==> src/rtl/mmio_responder.sv <==
// Memory-mapped I/O responder: UART RX/TX byte FIFOs plus cycle and retired-instruction counters.
// Loads return registered data one cycle after the request, like a synchronous RAM read.
module mmio_responder #(
  parameter logic [3:0]  BASE_NIBBLE = 4'h8,
  parameter int unsigned RX_DEPTH    = 4,
  parameter int unsigned TX_DEPTH    = 4
) (
  input  logic        clk,
  input  logic        rst_n,
  input  logic [31:0] req_addr,
  input  logic [31:0] req_wdata,
  input  logic [3:0]  req_wmask,
  input  logic        req_rd,
  output logic [31:0] rdata,
  input  logic        inst_retired,
  input  logic [7:0]  rx_in_data,
  input  logic        rx_in_valid,
  output logic        rx_in_ready,
  output logic [7:0]  tx_out_data,
  output logic        tx_out_valid,
  input  logic        tx_out_ready
);

  localparam int unsigned RX_AW = $clog2(RX_DEPTH);
  localparam int unsigned TX_AW = $clog2(TX_DEPTH);
  localparam int unsigned RX_CW = RX_AW + 1;
  localparam int unsigned TX_CW = TX_AW + 1;

  localparam logic [7:0] OFF_STATUS = 8'h00;
  localparam logic [7:0] OFF_RXDATA = 8'h04;
  localparam logic [7:0] OFF_TXDATA = 8'h08;
  localparam logic [7:0] OFF_CYCLE  = 8'h10;
  localparam logic [7:0] OFF_INSTR  = 8'h14;
  localparam logic [7:0] OFF_CNTRST = 8'h18;

  logic [7:0]       rx_mem [RX_DEPTH];
  logic [RX_AW-1:0] rx_wr_ptr, rx_rd_ptr;
  logic [RX_CW-1:0] rx_count;
  logic [7:0]       tx_mem [TX_DEPTH];
  logic [TX_AW-1:0] tx_wr_ptr, tx_rd_ptr;
  logic [TX_CW-1:0] tx_count;
  logic             tx_ovf;
  logic [31:0]      cycle_cnt;
  logic [31:0]      instret_cnt;

  logic        rx_full, rx_empty, tx_full, tx_empty;
  logic        sel, ld, st;
  logic [7:0]  off;
  logic        rx_push, rx_pop, tx_push, tx_pop, tx_push_req, ovf_set, ovf_clr, cnt_clr;
  logic [31:0] rd_val;

  // Unused address/data bits gathered so lint sees them consumed.
  logic unused_ok;
  assign unused_ok = ^{req_addr[27:8], req_wdata[31:8]};

  assign rx_full  = (rx_count == RX_CW'(RX_DEPTH));
  assign rx_empty = (rx_count == '0);
  assign tx_full  = (tx_count == TX_CW'(TX_DEPTH));
  assign tx_empty = (tx_count == '0);

  assign rx_in_ready  = !rx_full;
  assign tx_out_valid = !tx_empty;
  assign tx_out_data  = tx_mem[tx_rd_ptr];

  assign sel = (req_addr[31:28] == BASE_NIBBLE);
  assign off = req_addr[7:0];
  assign ld  = req_rd & sel;
  assign st  = (|req_wmask) & sel;

  // Full/empty flags are pre-edge, so a same-cycle pop never frees a slot for a push.
  assign rx_push     = rx_in_valid & !rx_full;
  assign rx_pop      = ld & (off == OFF_RXDATA) & !rx_empty;
  assign tx_push_req = st & (off == OFF_TXDATA);
  assign tx_push     = tx_push_req & !tx_full;
  assign ovf_set     = tx_push_req & tx_full;
  assign tx_pop      = !tx_empty & tx_out_ready;
  assign ovf_clr     = ld & (off == OFF_STATUS);
  assign cnt_clr     = st & (off == OFF_CNTRST);

  // Load data mux over pre-edge state.
  always_comb begin
    rd_val = '0;
    if (sel) begin
      case (off)
        OFF_STATUS: rd_val = {29'b0, tx_ovf, !rx_empty, !tx_full};
        OFF_RXDATA: rd_val = rx_empty ? 32'b0 : {24'b0, rx_mem[rx_rd_ptr]};
        OFF_CYCLE:  rd_val = cycle_cnt;
        OFF_INSTR:  rd_val = instret_cnt;
        default:    rd_val = '0;
      endcase
    end
  end

  always_ff @(posedge clk) begin
    if (rx_push) rx_mem[rx_wr_ptr] <= rx_in_data;
    if (tx_push) tx_mem[tx_wr_ptr] <= req_wdata[7:0];
  end

  always_ff @(posedge clk or negedge rst_n) begin
    if (!rst_n) begin
      rx_wr_ptr   <= '0;
      rx_rd_ptr   <= '0;
      rx_count    <= '0;
      tx_wr_ptr   <= '0;
      tx_rd_ptr   <= '0;
      tx_count    <= '0;
      tx_ovf      <= 1'b0;
      cycle_cnt   <= '0;
      instret_cnt <= '0;
      rdata       <= '0;
    end else begin
      if (rx_push) rx_wr_ptr <= rx_wr_ptr + RX_AW'(1);
      if (rx_pop)  rx_rd_ptr <= rx_rd_ptr + RX_AW'(1);
      rx_count <= rx_count + RX_CW'(rx_push) - RX_CW'(rx_pop);

      if (tx_push) tx_wr_ptr <= tx_wr_ptr + TX_AW'(1);
      if (tx_pop)  tx_rd_ptr <= tx_rd_ptr + TX_AW'(1);
      tx_count <= tx_count + TX_CW'(tx_push) - TX_CW'(tx_pop);

      // A fresh overflow wins over a same-cycle status-read clear.
      if (ovf_set)      tx_ovf <= 1'b1;
      else if (ovf_clr) tx_ovf <= 1'b0;

      if (cnt_clr) begin
        cycle_cnt   <= '0;
        instret_cnt <= '0;
      end else begin
        cycle_cnt   <= cycle_cnt + 32'd1;
        instret_cnt <= instret_cnt + 32'(inst_retired);
      end

      if (req_rd) rdata <= rd_val;
    end
  end

endmodule

==> config.mk <==
export PLATFORM = asap7
export DESIGN_NAME = mmio_responder
export DESIGN_NICKNAME = d
export VERILOG_FILES = /design/src/rtl/mmio_responder.sv
export SDC_FILE = /design/constraint.sdc
export NUM_CORES = 1
export LEC_CHECK = 0
export BUFFER_PORTS_ARGS = -buffer_cell BUFx4_ASAP7_75t_R
export CORE_MARGIN = 1.5
export CORE_UTILIZATION = 53
export CORNER = TC
export DETAILED_ROUTE_END_ITERATION = 16
export PLACE_DENSITY = 0.78
export REMOVE_ABC_BUFFERS = 1
export SYNTH_ARGS = -nofsm -noshare
export SYNTH_HDL_FRONTEND = slang
export SYNTH_SLANG_ARGS = --single-unit
==> constraint.sdc <==
# times in ps, capacitances in fF
create_clock -name clk -period 310 [get_ports clk]
set_input_delay 15.5 -clock clk [delete_from_list [all_inputs] [get_ports clk]]
set_output_delay 15.5 -clock clk [all_outputs]
set_load 5 [all_outputs]
==> flow_summary.toml, run 1 <==
[clock_tree]
cts_buffers = 17
clk_latency_ps = 86
root_buffer = "BUFx4"
cts_buffer_depth = 2
clk_pin_slew_ps = 19
htreeDepth = 4
cts_sinks = 175
cts_tree = "built"

[cells_and_area]
drive_gt1_share_pct = 35.8
final_cell_area_sq_um = 166
syn_to_final_growth_pct = 27.4
post-route-util_pct = 68.9
nFillCells = 1166
final_cell_mix = "111 x DFFASRHQNx1, 111 x TIEHIx1, 95 x INVx1"
antenna_cells = 0
final_cells = 1369
final_nets = 1325

[placed_design]
placed_area_sq_um = 151
gp_congestion = 0.558
placedCellCount = 1249
hpwl_um = 1890
portBuffers = 79

[floorplanning]
dieArea_sq_um = 348
die_w_um = 18.7
core-area_sq_um = 240
io_pins = 124
start_util_pct = 54.1
rows = 57
fp.dieH_um = 18.7

[synthesis]
synth_xor_area_share_pct = 3.58
netlist_area_sq_um = 130
yosys.area_share.simple_pct = 23.1
synthDistinctLibCells = 35
synthFlopType = "DFFASRHQNx1"
synth_area_per_cell_sq_um = 0.144
synth_warnings = 1
postSynth.asyncResetShare_pct = 63.4
synth-compound-area-share_pct = 20.4
ys_ff_latch = 175
synth_comb_area_leader = "simple AND/OR/NAND/NOR gates"
synth_fa_ha_area_share_pct = 0.157
synth_cells = 901
ys_seq_area_share_pct = 46.8

[detailed_routing]
drt-total-wl_um = 2760
avgRoutedWirePerCell_um = 2.01
routed_via_density = 7.19
ant_nets = 0
m3WireLength_um = 1380
drcViolationCount = 0
drt_iter0_markers = 198
drt_first_pass_iters = 4
wirelength_m2_um = 1050
wl_m4_um = 264
vias = 9849

[grt]
grt_max_degree = 59
grt_overflow = 0
grt_pass1_vias = 8949
grt_pass1_wl_um = 4380
grt_usage_pct = 9.53

[power_and_ir_drop]
pwr-share-comb_pct = 38.1
powerDensity_nw_per_um2 = 13800
pwr-share-clk_pct = 25.7
switching_share_pct = 34.6
p_leak_nw = 140
seq_power_share_pct = 36.1
switchingPower_mw = 0.790
p_int_mw = 1.49
ir_drop_mv = 8.72

[run_status]
run_status = "complete, but fails checks"
violations = "negative setup slack"

[critical_path]
r2r-end = "cycle_cnt[27]$_DFF_PN0_"
critPathRequiredTime_ps = 386
r2r_setup_slack_ps = -9
end_kind = "register"
reg2regPathDepth = 6
arrival_ps = 395
r2r_start = "cycle_cnt[1]$_DFF_PN0_"
worst-path-max-fanout = 3
crit_path_start_kind = "register"
critPathKind = "register to register"

[sta]
hold_ws_ps = 4.44
report.final.slew_viol_count = 0
period_share_pct = 103
final.setup.worst_slack_ps = -8.64
setup_viol = 4
hold_viol_final = 0
final.min_clock_period_ps = 319
clock_skew_ps = 6.63
worstMarginPinSlew_ps = 155
setup_tns_ps = -12.8
rsz0062_at_grt = "true"
max_slew_margin_pct = 51.5
fmax_mhz = 3140

[worst_hold_path]
hold_path_depth = 5
hold_start = "inst_retired"
hold_class = "primary input to register"
worst_hold_path.endpoint = "instret_cnt[0]$_DFF_PN0_"

[job]
max_cap_violations = 0
synth_stat cells (all sizes together) (3+ instances only):
cell | instances | area, sq um
AND2 | 37 | 3.24
AND3 | 45 | 3.94
AND4 | 13 | 1.33
AND5 | 9 | 1.05
AO21 | 89 | 7.79
AOI21 | 10 | 1.17
AOI211 | 3 | 0.525
BUF | 49 | 3.59
DFFASRHQN | 111 | 42.1
DFFHQN | 64 | 18.7
INV | 95 | 4.16
NAND2 | 38 | 3.32
NAND3 | 3 | 0.481
NOR2 | 66 | 5.77
NOR3 | 5 | 0.802
OA21 | 10 | 1.02
OA211 | 23 | 2.68
OA22 | 26 | 3.79
OA31 | 3 | 0.656
OAI21 | 23 | 2.68
OAI22 | 36 | 5.25
OR2 | 23 | 2.01
OR3 | 41 | 3.59
OR4 | 30 | 3.06
OR5 | 12 | 1.40
XNOR2 | 20 | 3.21
XOR2 | 9 | 1.44
kinds of logic after synthesis:
group | after synthesis
AO/OA/AOI/OAI | 229
XOR/XNOR | 29
adder cells (fa/ha/maj) | 1
buffers and inverters | 144
flip-flops | 175
other | 1
AND/OR/NAND/NOR | 322
how the worst max path moves through the flow:
stage,from,to,slack (ps),cells after the start
floorplan,cycle_cnt[1]$_DFF_PN0_,cycle_cnt[17]$_DFF_PN0_,-39,5
global placement,cycle_cnt[2]$_DFF_PN0_,cycle_cnt[27]$_DFF_PN0_,1,6
detailed placement,cycle_cnt[2]$_DFF_PN0_,cycle_cnt[26]$_DFF_PN0_,-0.7,7
CTS,cycle_cnt[1]$_DFF_PN0_,cycle_cnt[27]$_DFF_PN0_,-5,6
global route,cycle_cnt[1]$_DFF_PN0_,cycle_cnt[27]$_DFF_PN0_,-12,6
finish,cycle_cnt[1]$_DFF_PN0_,cycle_cnt[27]$_DFF_PN0_,-9,6
per-stage QoR:
stage,total power [mW],setup WS [ps]
floorplan,1.40,-39.0
global placement,1.62,1.07
detailed placement,1.63,-0.735
CTS,2.25,-5.22
global route,2.35,-11.8
finish,2.28,-8.64
critical path: stages, from the launching register on:
cell         delay (ps)
DFFASRHQNx1          63
OR5x1                55
BUFx3                23
OR3x1                31
OR4x1                47
OR5x1                51
OA211x2              40
registers in the layout (all words and copies together), names as in the netlist:
signal / flops
cycle_cnt: 32
instret_cnt: 32
rdata: 32
rx_mem: 32
tx_mem: 32
rx_count: 3
tx_count: 3
rx_rd_ptr: 2
rx_wr_ptr: 2
tx_rd_ptr: 2
tx_wr_ptr: 2
tx_ovf: 1
repair_timing:
item / in CTS / in global routing
setup buffers: 2 / 6
hold buffers: 76 / 2
pin swaps: 6 / 17
hold endpoints to repair: 133 / 10
endpoints found under the setup margin: 14 / 23
gates cloned: 0 / 2
cell type report:
type                       instances  area, sq um  area share (%)
tie                              111         4.86            2.93
clock buffer                      18         3.81            2.30
inverter                          95         4.16            2.51
sequential                       175         60.7            36.7
timing repair buffer             261         24.1            14.5
clock inverter                    14         3.16            1.91
multi-input combinational        581         61.4            37.1
tap                              114         3.32            2.01
layer usage:
metal / vias to the layer above / share of wire (%) / GRT usage (%)
M6: 0 / 0 / 0
M4: 70 / 9.6 / 1.94
M1: 3713 / - / -
M7: - / 0 / 0
M3: 615 / 50 / 19.5
M2: 5451 / 38 / 23.0
M5: 0 / 2.4 / 2.07
power groups by stage:
stage	registers, mW	logic [mW]	clock network (mW)
3_3_place_gp	0.841	0.781	0
5_1_grt	0.831	0.907	0.611
3_5_place_dp	0.842	0.789	0
4_1_cts	0.824	0.831	0.593
2_1_floorplan	0.899	0.505	0
6_report	0.826	0.871	0.588
Power figures use the tool's default switching activity.
==> inputs of run 2 (changes only) <==
- ABC_AREA: default -> 1
- CORE_UTILIZATION: 53 -> 54
- CTS_BUF_LIST: default -> BUFx16f_ASAP7_75t_R
- PLACE_DENSITY: 0.78 -> 0.79
==> run 2 against run 1 <==
The run now ends clean. Clock skew rose by 0.068 ps. Area after synthesis increased by 6.9%. Clock power grew 24%. Clock-buffer cell count rose by 1. Worst hold slack worse by 1.8 ps. Largest cell class unchanged.
==> flow_summary.toml, run 2 <==
[critical_path]
reg2regPathDepth = 7
cpPeakStageDelay_ps = 70
crit_path_start_kind = "register"
endpoint = "cycle_cnt[31]$_DFF_PN0_"
critPathSlowestCell = "DFFASRHQNx1"
worstSetupStartpoint = "cycle_cnt[9]$_DFF_PN0_"
critical_path_depth = 7
r2r-end = "cycle_cnt[31]$_DFF_PN0_"
crit_buf_inv = 0
critPathRequiredTime_ps = 349
critPathKind = "register to register"
end_kind = "register"
arrival_ps = 335
cp_common_cell = "NOR2x1"
cp_top_family = "simple AND/OR/NAND/NOR gates"
r2r_setup_slack_ps = 14
crit_chain = "NOR2x1, AND3x1, AND2x2, NAND2x1, NOR2x1, AOI21x1, OA21x2"
r2r_start = "cycle_cnt[9]$_DFF_PN0_"
worst-path-max-fanout = 7

[floorplanning]
rows = 58
dieArea_sq_um = 362
die_w_um = 19.0
io_pins = 124
fp.dieH_um = 19.0
core-area_sq_um = 250
start_util_pct = 55.5

[power_and_ir_drop]
ir_drop_mv = 7.11
powerDensity_nw_per_um2 = 13400
total_power_mw = 2.19
p_leak_nw = 137

[clock_tree]
cts_tree = "built"
clk_pin_slew_ps = 16
cts_sinks = 175
htreeDepth = 4
cts_buffers = 17
clk_latency_ps = 62
root_buffer = "BUFx16f"
cts_setup_buffers = 0
cts_buffer_depth = 2

[cells_and_area]
final_cell_area_sq_um = 163
ff_latch_area_sq_um = 60.7
final_cell_mix = "156 x INVx1, 111 x DFFASRHQNx1, 111 x TIEHIx1"
antenna_cells = 0
final_nets = 1334
drive_gt1_share_pct = 24.3
nFillCells = 1305
syn_to_final_growth_pct = 17.4
final_common_cell = "INVx1"
multi_input_area_sq_um = 66.3

[sta]
hold_viol_final = 0
fmax_mhz = 3380
hold_ws_ps = 2.62
report.final.slew_viol_count = 0
final.min_clock_period_ps = 296
clock_skew_ps = 6.70
setup_viol = 0
rsz0062_at_grt = "false"
final.setup.worst_slack_ps = 13.7
setup_tns_ps = 0
period_share_pct = 95.6
worstMarginPinSlew_ps = 139
max_slew_margin_pct = 56.5

[synthesis]
yosysTopAreaCell = "DFFASRHQNx1"
synth_area_leaders = "DFFASRHQNx1 30%, DFFHQNx1 13%, NOR2x1 6.6%, AO21x1 6.4%, NAND2x1 5.6%"
synth_xor_area_share_pct = 2.54
netlist_area_sq_um = 139
ys_top_cells_by_count = "155 x INVx1, 111 x DFFASRHQNx1, 104 x NOR2x1, 102 x AO21x1, 89 x NAND2x1"
synth-compound-area-share_pct = 21.0
synth_comb_area_leader = "simple AND/OR/NAND/NOR gates"
synth_top_area_share_pct = 30.3
yosys.area_share.simple_pct = 24.0
postSynth.asyncResetShare_pct = 63.4
synth_cells = 1025
synthFlopType = "DFFASRHQNx1"
synth_most_common_cell = "INVx1"
synth_warnings = 1
ys_ff_latch = 175
ys_seq_area_share_pct = 43.7
synth_fa_ha_area_share_pct = 0.147
synth_area_per_cell_sq_um = 0.135
synthDistinctLibCells = 46

[worst_hold_path]
hold_class = "primary input to register"

[placed_design]
place_ws_ps = 21.1
placed_area_sq_um = 154
gp_congestion = 0.590
portBuffers = 79
hpwl_um = 1970

[detailed_routing]
avgRoutedWirePerCell_um = 1.96
drt-total-wl_um = 2710
ant_nets = 0
m3WireLength_um = 1390
drcViolationCount = 0
routed_via_density = 7.01
wirelength_m2_um = 991
drt_first_pass_iters = 4
wl_m4_um = 264
drt_iter0_markers = 184
vias = 9661

[job]
max_cap_violations = 0

[run_status]
run_status = "finished, final reports clean"

[grt]
grt_overflow = 0
grt_pass1_wl_um = 4380
grt_usage_pct = 9.13
grt_max_degree = 46
grt_pass1_vias = 8859
run 2: per-layer routing:
metal	global-route usage, %	vias up	share of wire, %
M7	0	-	0
M6	0	0	0
M5	1.99	0	2.4
M4	2.30	72	9.7
M3	19.0	578	51
M2	21.1	5313	37
M1	-	3698	-
run 2: timing repair:
item / in CTS / in global routing
hold buffers: 23 / 0
hold endpoints to repair: 101 / 0
gates resized for setup: 0 / 0
run 2: worst reg2reg max path: stages (launching register included):
cell and delay, ps:
DFFASRHQNx1 70, NOR2x1 30, AND3x1 34, AND2x2 31, NAND2x1 39, NOR2x1 31, AOI21x1 17, OA21x2 24
run 2: final cells by class:
type / count / share of cell area (%)
multi-input combinational: 645 / 40.6
sequential: 175 / 37.3
timing repair buffer: 137 / 8.07
inverter: 164 / 4.49
clock buffer: 19 / 3.74
tie: 111 / 2.98
tap: 116 / 2.07
clock inverter: 12 / 0.751
run 2: worst min path at each step:
stage                  start  depth (start not counted)                endpoint
2_1_floorplan          rst_n                          0  cycle_cnt[0]$_DFF_PN0_
3_3_place_gp          req_rd                          2   rdata[31]$_DFFE_PN0P_
3_5_place_dp          req_rd                          2   rdata[31]$_DFFE_PN0P_
4_1_cts        rx_in_data[7]                          3  rx_mem[3][7]$_DFFE_PP_
5_1_grt         req_wdata[1]                          3  tx_mem[2][1]$_DFFE_PP_
6_report        req_wdata[1]                          3  tx_mem[2][1]$_DFFE_PP_
run 2: kinds of logic after synthesis:
| logic type | count (synthesis) |
|---|---|
| other | 1 |
| xor gates and xnor gates | 22 |
| DFF | 175 |
| adders and majority gates | 1 |
| AOI/OAI and AO/OA | 268 |
| and+or+nand+nor | 354 |
| buffers and inverters | 204 |
run 2: power breakdown:
part / switching (mW) / internal [mW]
logic: 0.324 / 0.325
clock network: 0.293 / 0.436
registers: 0.0846 / 0.725
run 2: metrics by stage:
step	std cells	util, %
CTS	1379	65.1
global placement	1325	61.5
finish	1379	65.1
detailed placement	1325	61.5
floorplan	1095	-
global route	1379	65.1
